===== src/rtl/fetch_sequencer_pkg.sv =====
// rtl/fetch_sequencer_pkg.sv - shared state enum, defaults and fetch-entry type for fetch_sequencer
package fetch_sequencer_pkg;

    typedef enum logic [1:0] {
        ST_IDLE = 2'd0,
        ST_RUN  = 2'd1,
        ST_HALT = 2'd2
    } fetch_state_t;

    localparam int          FETCH_WIDTH  = 32;
    localparam logic [31:0] DEF_RESET_PC = 32'h0000_0000;
    localparam int          DEF_PC_STEP  = 4;

    typedef struct packed {
        logic [FETCH_WIDTH-1:0] pc;
        logic [FETCH_WIDTH-1:0] inst;
    } fetch_entry_t;

endpackage


===== src/rtl/fetch_skid_buffer.sv =====
// rtl/fetch_skid_buffer.sv - 2-entry FIFO holding fetched {pc, instruction} pairs for decode
module fetch_skid_buffer #(
    parameter int DW = 64
) (
    input  logic          clk,
    input  logic          reset,
    input  logic          push,
    input  logic          pop,
    input  logic          flush,
    input  logic [DW-1:0] din,
    output logic [DW-1:0] head,
    output logic [1:0]    count
);

    logic [DW-1:0] e0;
    logic [DW-1:0] e1;

    assign head = e0;

    // e0 is always the head; a pop shifts e1 forward so head stays registered
    always_ff @(posedge clk or negedge reset) begin
        if (!reset) begin
            e0    <= '0;
            e1    <= '0;
            count <= 2'd0;
        end else if (flush) begin
            count <= 2'd0;
        end else begin
            case ({push, pop})
                2'b10: begin
                    if (count == 2'd0) e0 <= din;
                    else               e1 <= din;
                    count <= count + 2'd1;
                end
                2'b01: begin
                    e0    <= e1;
                    count <= count - 2'd1;
                end
                2'b11: begin
                    if (count == 2'd1) begin
                        e0 <= din;
                    end else begin
                        e0 <= e1;
                        e1 <= din;
                    end
                end
                default: ;
            endcase
        end
    end

endmodule


===== src/rtl/fetch_sequencer.sv =====
// rtl/fetch_sequencer.sv - PC owner and instruction-memory sequencer feeding decode
// Optional misaligned-redirect fault: FETCH_ALIGN_CHECK_EN
module fetch_sequencer
    import fetch_sequencer_pkg::*;
#(
    parameter int               WIDTH    = FETCH_WIDTH,
    parameter logic [WIDTH-1:0] RESET_PC = WIDTH'(DEF_RESET_PC),
    parameter int               PC_STEP  = DEF_PC_STEP
) (
    input  logic             clk,
    input  logic             reset,
    input  logic             start,
    output logic [WIDTH-1:0] imem_addr,
    input  logic [WIDTH-1:0] imem_data,
    input  logic             redirect_valid,
    input  logic [WIDTH-1:0] redirect_pc,
    output logic             inst_valid,
    input  logic             inst_ready,
    output logic [WIDTH-1:0] inst_data,
    output logic [WIDTH-1:0] inst_pc,
    output logic             fetch_fault
);

    fetch_state_t       state;
    logic               inflight;
    logic [WIDTH-1:0]   inflight_pc;
    logic               fault;
    logic [1:0]         count;
    logic [2*WIDTH-1:0] head;
    logic [2:0]         occ_next;
    logic               pop;
    logic               push;
    logic               redirect_take;
    logic               bad_target;
    logic               issue;
    logic [WIDTH-1:0]   target;

`ifdef FETCH_ALIGN_CHECK_EN
    assign target     = redirect_pc;
    assign bad_target = |redirect_pc[1:0];
`else
    assign target     = redirect_pc & ~WIDTH'(3);
    assign bad_target = 1'b0;
`endif

    assign redirect_take = redirect_valid && (state != ST_HALT);
    assign inst_valid    = (count != 2'd0) && (state != ST_HALT);
    assign pop           = inst_valid && inst_ready;
    assign push          = inflight && !redirect_take;

    // Buffer slots committed after this edge; keeping it <= 1 before issuing means the
    // response landing next edge always finds room.
    assign occ_next = {1'b0, count} - {2'b00, pop} + {2'b00, inflight};
    assign issue    = (state == ST_RUN) && !redirect_take && (occ_next <= 3'd1);

    always_ff @(posedge clk or negedge reset) begin
        if (!reset) begin
            state       <= ST_IDLE;
            imem_addr   <= RESET_PC;
            inflight    <= 1'b0;
            inflight_pc <= '0;
            fault       <= 1'b0;
        end else if (redirect_take) begin
            inflight <= 1'b0;
            if (bad_target) begin
                state <= ST_HALT;
                fault <= 1'b1;
            end else begin
                imem_addr <= target;
            end
        end else begin
            if (state == ST_IDLE && start) state <= ST_RUN;
            inflight <= issue;
            if (issue) begin
                inflight_pc <= imem_addr;
                imem_addr   <= imem_addr + WIDTH'(PC_STEP);
            end
        end
    end

    fetch_skid_buffer #(.DW(2*WIDTH)) u_buf (
        .clk   (clk),
        .reset (reset),
        .push  (push),
        .pop   (pop),
        .flush (redirect_take),
        .din   ({inflight_pc, imem_data}),
        .head  (head),
        .count (count)
    );

    assign inst_pc     = head[2*WIDTH-1:WIDTH];
    assign inst_data   = head[WIDTH-1:0];
    assign fetch_fault = fault;

endmodule


===== config.mk =====
export PLATFORM = ihp-sg13g2
export DESIGN_NAME = fetch_sequencer
export DESIGN_NICKNAME = d
export VERILOG_FILES = /design/src/rtl/fetch_sequencer_pkg.sv /design/src/rtl/fetch_skid_buffer.sv /design/src/rtl/fetch_sequencer.sv
export SDC_FILE = /design/constraint.sdc
export NUM_CORES = 1
export LEC_CHECK = 0
export BUFFER_PORTS_ARGS = -buffer_cell sg13g2_buf_4
export CAP_MARGIN = 20
export CORE_ASPECT_RATIO = 1.4
export CORE_MARGIN = 25
export CORE_UTILIZATION = 50
export DETAILED_ROUTE_END_ITERATION = 16
export GPL_ROUTABILITY_DRIVEN = 1
export PLACE_DENSITY_LB_ADDON = 0.12
export SLEW_MARGIN = 20
export SYNTH_ARGS = -nofsm -noshare
export SYNTH_HDL_FRONTEND = slang
export SYNTH_SLANG_ARGS = --single-unit

===== constraint.sdc =====
create_clock -name clk -period 1.15 [get_ports clk]
set_input_delay 0.23 -clock clk [delete_from_list [all_inputs] [get_ports clk]]
set_output_delay 0.23 -clock clk [all_outputs]
set_load 0.05 [all_outputs]

==> results.tsv, run 1 <==
stage	metric	value	unit
outcome	status	finished with violations	
outcome	failing checks	fanout limit, setup timing	
power	Internal Power	18.0	mW
worst_setup_path	worst endpoint required time	1.40	ns
clocking	Skew-Pair Late Insertion Delay	0.38	ns
power	Switching Fraction	0.225	
worst_setup_path	family with the most delay on the worst path	simple AND/OR/NAND/NOR gates	
timing	Fin Hold WS	0.0231	ns
final_layout	n_diodes	0	
die	die area	0.0517	sq mm
clocking	H-Tree Depth	5	
detailed_routing	Vias	6212	
detailed_routing	drt total wl	32100	microns
global_route	grt total ovfl	0	
detailed_routing	Metal4 Wirelength	556	microns
job	Max-cap violations	0	
synthesis	share of the synthesized area in the top cell type	0.589	
final_layout	fraction of layout cells with a size suffix above 1	0.357	
worst_setup_path	crit path capture type	flop	
final_layout	Final Core Density	0.733	
die	core region area	0.0304	sq mm
power	Peak VDD IR	20.3	mV
die	Tap Count	0	
global_route	largest net degree at the start of global routing	17	
power	Sw Pwr	5.23	mW
timing	setup violators final	84	
detailed_routing	DRC Markers	0	
synthesis	area leader, netlist	dfrbpq_1	
clocking	Clock Pin Slew Worst Setup and Hold Paths	0.03	ns
detailed_routing	Metal3 WL	14200	microns
clocking	clock root cell	buf_8	
worst_setup_path	critical path class	reg -> reg	
synthesis	Yosys cell types	34	
die	DIE WIDTH	199	microns
timing	Max Transition Viols Final	0	
clocking	Num Clock Sinks	188	
timing	final worst-path cycle share	1.08	
power	leakage	747	nW
detailed_routing	wl on Metal2	17400	microns
final_layout	Syn-to-layout area delta	42.4	%
detailed_routing	DR iter-0 viols	280	
timing	PnR worst setup slack	-0.0892	ns
worst_setup_path	arrival time worst endpoint	1.49	ns
synthesis	Syn Area/Cell	23.5	sq um
final_layout	Fill cells	1193	
global_route	GR Util All Layers	0.0810	
synthesis	Synth top cells by count	mux2_1 (208), dfrbpq_1 (188), nand2_1 (48)	
synthesis	Seq/Total Area, Yosys	0.589	
timing	Final Skew	0.00565	ns
place	DP Wirelength	24400	microns
global_route	vias in the first global route	6602	
clocking	clock tree buffer depth	3	
detailed_routing	First-pass DRT Iterations	4	
power	clock share of power	0.267	
worst_setup_path	CP Cell Sequence	and4_2 > nand3_1 > or4_1 > buf_2 > nor4_2 > or3_1	
place	number of port buffers	159	
timing	Final Hold Violating Endpoints	0	
worst_setup_path	delay of the slowest critical-path stage	0.27	ns
worst_setup_path	Max Fanout on Critical Path	3	
timing	post-route minimum period	1.24	ns
synthesis	Synth Instances	665	
die	# IOs	167	
synthesis	Mapped Area	0.0156	sq mm
synthesis	yosys warns	1	
worst_setup_path	Critical-path top delay cell	or4_1	
global_route	global-route wire length before repair	47900	microns
timing	relative slew slack	0.910	
synthesis	most frequent cell after synthesis	mux2_1	
timing	Setup TNS	-2.14	ns
place	DP Worst Slack	-0.168	ns
synthesis	leading cell types by total area after synthesis	dfrbpq_1 (59%), mux2_1 (24%), nand2_1 (2.2%), o21ai_1 (2.1%), xnor2_1 (2.0%)	
die	Die H	259	microns
worst_setup_path	CP Buf/Inv Count	1	
worst_hold_path	worst min path class	in -> reg	
final_layout	final net count	1088	
clocking	CTS tree	done	
power	P per Cell Area	1050	mW/mm^2
die	num rows	54	
timing	worst slew pin tran	0.225	ns
synthesis	Yosys reg bits	188	
power	Total Power	23.3	mW
timing	max-fanout violation count	1	
detailed_routing	WL per Instance	31.4	microns
synthesis	Synth Flop Type	dfrbpq_1	
timing	RSZ-0062 raised after global routing	yes	
power	Gate power share	0.214	
clocking	Num CTS Buffers	49	
place	final RePlAce weighted congestion	0.571	
detailed_routing	Post-DRT Antenna Nets	0	
power	sequential power share	0.519	
global_route	initial antenna violation count	0	
worst_setup_path	CP startpoint kind	flop	
die	Initial Utilization	0.515	
timing	Highest Clock Rate	0.807	GHz
detailed_routing	vias per cell	6.07	
[layout make-up]
type                            count  area, sq um  share of cell area
Clock buffer                       52         1530              0.0686
Clock inverter                      4         21.8            0.000978
Inverter                           12         94.3             0.00424
Multi-Input combinational cell    411         6010               0.270
Sequential cell                   188         9250               0.416
Tie cell                            5         36.3             0.00163
Timing Repair Buffer              352         5320               0.239
[flip-flops by register name, indices dropped and copies added, names as in the netlist]
name / cells
u_buf.count: 2
imem_addr: 30
u_buf.e1: 62
state: 1
inflight: 1
u_buf.head: 62
inflight_pc: 30
[per-stage QoR]
step	cell area (sq um)	cells
floorplan	15900	669
global placement	19300	929
detailed placement	19300	929
CTS	21300	996
global route	22300	1024
finish	22300	1024
[cells in the final DEF (no fill, tap or decap), types with 4 or more instances in the layout]
| cell type | instances |
|---|---|
| nor3_2 | 7 |
| nand3_1 | 13 |
| nand2_1 | 45 |
| tielo | 5 |
| or2_2 | 4 |
| buf_4 | 163 |
| nor4_2 | 13 |
| nor2b_1 | 6 |
| nor2_2 | 5 |
| a21oi_1 | 4 |
| buf_1 | 97 |
| buf_8 | 69 |
| mux2_1 | 208 |
| dfrbpq_2 | 21 |
| or2_1 | 5 |
| nor2_1 | 4 |
| or4_1 | 5 |
| o21ai_1 | 37 |
| inv_1 | 15 |
| buf_2 | 33 |
| xnor2_1 | 21 |
| dfrbpq_1 | 167 |
| buf_16 | 40 |
| nand4_1 | 6 |
[worst paths after layout]
check / from / to / slack, ns / depth (start not counted)
setup reg to reg: imem_addr[5]$_DFFE_PN0P_ / imem_addr[29]$_DFFE_PN0P_ / -0.09 / 6
min in group asynchronous: reset / imem_addr[16]$_DFFE_PN0P_ / 0.19 / 2
hold reg to reg: inflight_pc[7]$_DFFE_PN0P_ / inflight_pc[7]$_DFFE_PN0P_ / 0.30 / 2
hold / removal: redirect_pc[13] / imem_addr[13]$_DFFE_PN0P_ / 0.02 / 3
max in group asynchronous: reset / u_buf.head[22]$_DFFE_PN0P_ / 0.61 / 3
setup / recovery: imem_addr[5]$_DFFE_PN0P_ / imem_addr[29]$_DFFE_PN0P_ / -0.09 / 6
[metal layers]
| metal | part of all wire | global-route usage |
|---|---|---|
| Metal2 | 0.54 | 0.200 |
| Metal5 | 0 | 0 |
| Metal4 | 0.017 | 0.000335 |
| Metal3 | 0.44 | 0.130 |
[power by group through the flow]
stage	Sequential (mW)	Combinational (mW)	Clock [mW]
floorplan	13.3	1.62	0
detailed placement	12.1	4.71	0
global route	12.2	5.27	6.56
finish	12.1	4.98	6.21
global placement	12.1	4.64	0
CTS	12.1	4.84	6.26
[worst register-to-register path, stage by stage, from the launching register on]
cell and delay (ns):
dfrbpq_2 0.18, and4_2 0.22, nand3_1 0.12, or4_1 0.27, buf_2 0.11, nor4_2 0.10, or3_1 0.11
[cell families (layout without fill, tap and decap cells)]
logic type	after synthesis	after routing	share of synthesized area
AOI/OAI and AO/OA	46	46	0.0275
xor gates and xnor gates	24	24	0.0223
buffers and inverters	65	420	0.0410
DFF	188	188	0.589
muxes	209	209	0.243
other	1	5	0.000464
and+or+nand+nor	132	132	0.0768
[repair_timing]
action	CTS	global route
gates resized for setup	48	65
setup endpoints to repair	104	171
hold buffers	1	1
setup buffers	10	27
endpoints found under the hold margin	1	1
pin swaps	14	22
Note: power is estimated with default switching activity, not from simulation.
==> run 2, diff against run 1 <==
--- a/config.mk
+++ b/config.mk
@@ -10,9 +10,10 @@
 export CORE_ASPECT_RATIO = 1.4
 export CORE_MARGIN = 25
 export CORE_UTILIZATION = 50
+export CTS_CLUSTER_SIZE = 6
 export DETAILED_ROUTE_END_ITERATION = 16
 export GPL_ROUTABILITY_DRIVEN = 1
-export PLACE_DENSITY_LB_ADDON = 0.12
+export PLACE_DENSITY = 0.77
 export SLEW_MARGIN = 20
 export SYNTH_ARGS = -nofsm -noshare
 export SYNTH_HDL_FRONTEND = slang
==> results.tsv, run 2 (synthesis gave the netlist of run 1 again) <==
stage	metric	value	unit
outcome	status	finished with violations	
outcome	failing checks	fanout limit, setup timing	
worst_hold_path	Worst Hold Path Cells	3	
timing	Final Skew	0.0158	ns
timing	worst slew pin tran	0.227	ns
die	num rows	54	
clocking	CTS tree	done	
worst_setup_path	Worst R2R Path Depth	8	
power	Peak VDD IR	6.52	mV
global_route	global-route wire length before repair	50800	microns
detailed_routing	First-pass DRT Iterations	5	
timing	Final Hold Violating Endpoints	0	
power	P per Cell Area	1040	mW/mm^2
final_layout	most frequent cells in the layout	mux2_1 (208), dfrbpq_1 (164), buf_4 (159), buf_1 (109), buf_8 (78)	
worst_hold_path	worst min path class	in -> reg	
die	Initial Utilization	0.515	
detailed_routing	vias per cell	6.22	
timing	PnR worst setup slack	-0.206	ns
clocking	clock root cell	buf_8	
worst_setup_path	RR Endpoint	imem_addr[29]$_DFFE_PN0P_	
clocking	Num CTS Buffers	49	
worst_setup_path	CP Cell Sequence	o21ai_1 > buf_2 > a22oi_1 > nand2b_1 > buf_8 > buf_2 > nor4_2 > or3_1	
worst_setup_path	crit path capture type	flop	
job	Max-cap violations	0	
global_route	vias in the first global route	6796	
worst_setup_path	reg-to-reg slack, setup	-0.21	ns
final_layout	fraction of layout cells with a size suffix above 1	0.353	
timing	post-route minimum period	1.36	ns
die	Die H	259	microns
clocking	H-Tree Depth	5	
timing	relative slew slack	0.910	
clocking	clock tree buffer depth	3	
worst_hold_path	WHS Endpoint	imem_addr[19]$_DFFE_PN0P_	
global_route	GR Util All Layers	0.0863	
global_route	largest net degree at the start of global routing	17	
worst_setup_path	critical path class	reg -> reg	
place	dpl cell area	0.0194	sq mm
worst_setup_path	Max Fanout on Critical Path	5	
die	die area	0.0517	sq mm
final_layout	Multi-input gate area	0.00599	sq mm
worst_setup_path	arrival time worst endpoint	1.60	ns
final_layout	Final Instance Area	0.0226	sq mm
worst_setup_path	RR Startpoint	u_buf.count[0]$_DFFE_PN0P_	
power	leakage	756	nW
global_route	grt total ovfl	0	
timing	final worst-path cycle share	1.18	
worst_setup_path	family with the most delay on the worst path	simple AND/OR/NAND/NOR gates	
timing	Highest Clock Rate	0.738	GHz
final_layout	Finished Layout Cells	1045	
die	DIE WIDTH	199	microns
detailed_routing	Vias	6504	
clocking	Clock Pin Slew Worst Setup and Hold Paths	0.03	ns
clocking	Num Clock Sinks	188	
timing	setup violators final	178	
die	# IOs	167	
detailed_routing	Post-DRT Antenna Nets	0	
final_layout	final net count	1110	
detailed_routing	DRC Markers	0	
worst_setup_path	most frequent CP cell	buf_2	
worst_setup_path	delay of the slowest critical-path stage	0.20	ns
worst_setup_path	Critical-path top delay cell	dfrbpq_2	
worst_setup_path	CP Buf/Inv Count	3	
die	core region area	0.0304	sq mm
place	Placed Cells	927	
final_layout	most common cell after layout, fill and taps aside	mux2_1	
final_layout	Fill cells	1078	
final_layout	n_diodes	0	
worst_setup_path	CP startpoint kind	flop	
detailed_routing	DR iter-0 viols	425	
global_route	initial antenna violation count	0	
clocking	Skew-Pair Late Insertion Delay	0.38	ns
timing	RSZ-0062 raised after global routing	yes	
detailed_routing	drt total wl	35200	microns
final_layout	FF/Latch Area	0.00925	sq mm
place	number of port buffers	159	
final_layout	Syn-to-layout area delta	44.3	%
timing	max-fanout violation count	1	
place	DP Wirelength	25900	microns
worst_hold_path	HP Start	redirect_pc[19]	
worst_setup_path	worst endpoint required time	1.39	ns
die	Tap Count	0	
timing	Max Transition Viols Final	0	
detailed_routing	WL per Instance	33.7	microns
place	final RePlAce weighted congestion	0.562	
run 2: cell types whose count changed in the layout (fill, tap and decap cells not counted), sizes merged:
cell | before | now
buf | 402 | 413
dlygate4sd3 | 2 | 12
run 2: worst min-delay path: stages:
cell and delay, ns:
buf_4 0.06, nand2_1 0.04, o21ai_1 0.04
run 2: where the power goes:
part	switching [mW]	internal (mW)	total (mW)
clock	2.03	4.16	6.18
combinational	2.56	2.55	5.11
sequential	0.753	11.4	12.1
run 2: area by class of cell:
type,instances,share of cell area
clock buffer,51,0.0673
clock inverter,4,0.000965
inverter,12,0.00418
multi-input combinational,411,0.266
sequential,188,0.410
tie,5,0.00161
timing repair buffer,374,0.250
run 2: through the flow:
stage	hold slack [ns]	utilization	setup WS, ns	setup TNS (ns)	power [mW]
after global routing	-0.0132	0.742	-0.285	-19.85	24.2
after detailed placement	0.292	0.638	-0.216	-18.43	16.9
after CTS	0.0000931	0.706	-0.100	-2.51	23.2
final	0.0318	0.742	-0.206	-13.40	23.4
after floorplan	0.272	-	-0.112	-0.905	14.9
after global placement	0.285	0.638	-0.133	-9.16	16.8
run 2: worst max-delay path by stage:
stage	endpoint	from	depth (start not counted)
global route	imem_addr[29]$_DFFE_PN0P_	u_buf.count[0]$_DFFE_PN0P_	8
floorplan	imem_addr[25]$_DFFE_PN0P_	imem_addr[5]$_DFFE_PN0P_	7
finish	imem_addr[29]$_DFFE_PN0P_	u_buf.count[0]$_DFFE_PN0P_	8
global placement	u_buf.head[23]$_DFFE_PN0P_	redirect_valid	8
CTS	imem_addr[27]$_DFFE_PN0P_	imem_addr[5]$_DFFE_PN0P_	6
detailed placement	u_buf.head[24]$_DFFE_PN0P_	redirect_valid	8
run 2: what timing repair did:
action                                  CTS  global route
setup buffers                            21            32
gates resized for setup                  50            72
endpoints found under the setup margin  139           137
hold endpoints to repair                  0            12
hold buffers                              0            12
pin swaps                                13            21
run 2: per-layer routing:
layer	vias up	global-route usage	wire length, microns
Metal4	0	0.000418	846
Metal5	-	0	0
Metal3	132	0.124	14200
Metal1	3242	-	-
Metal2	3130	0.231	20100
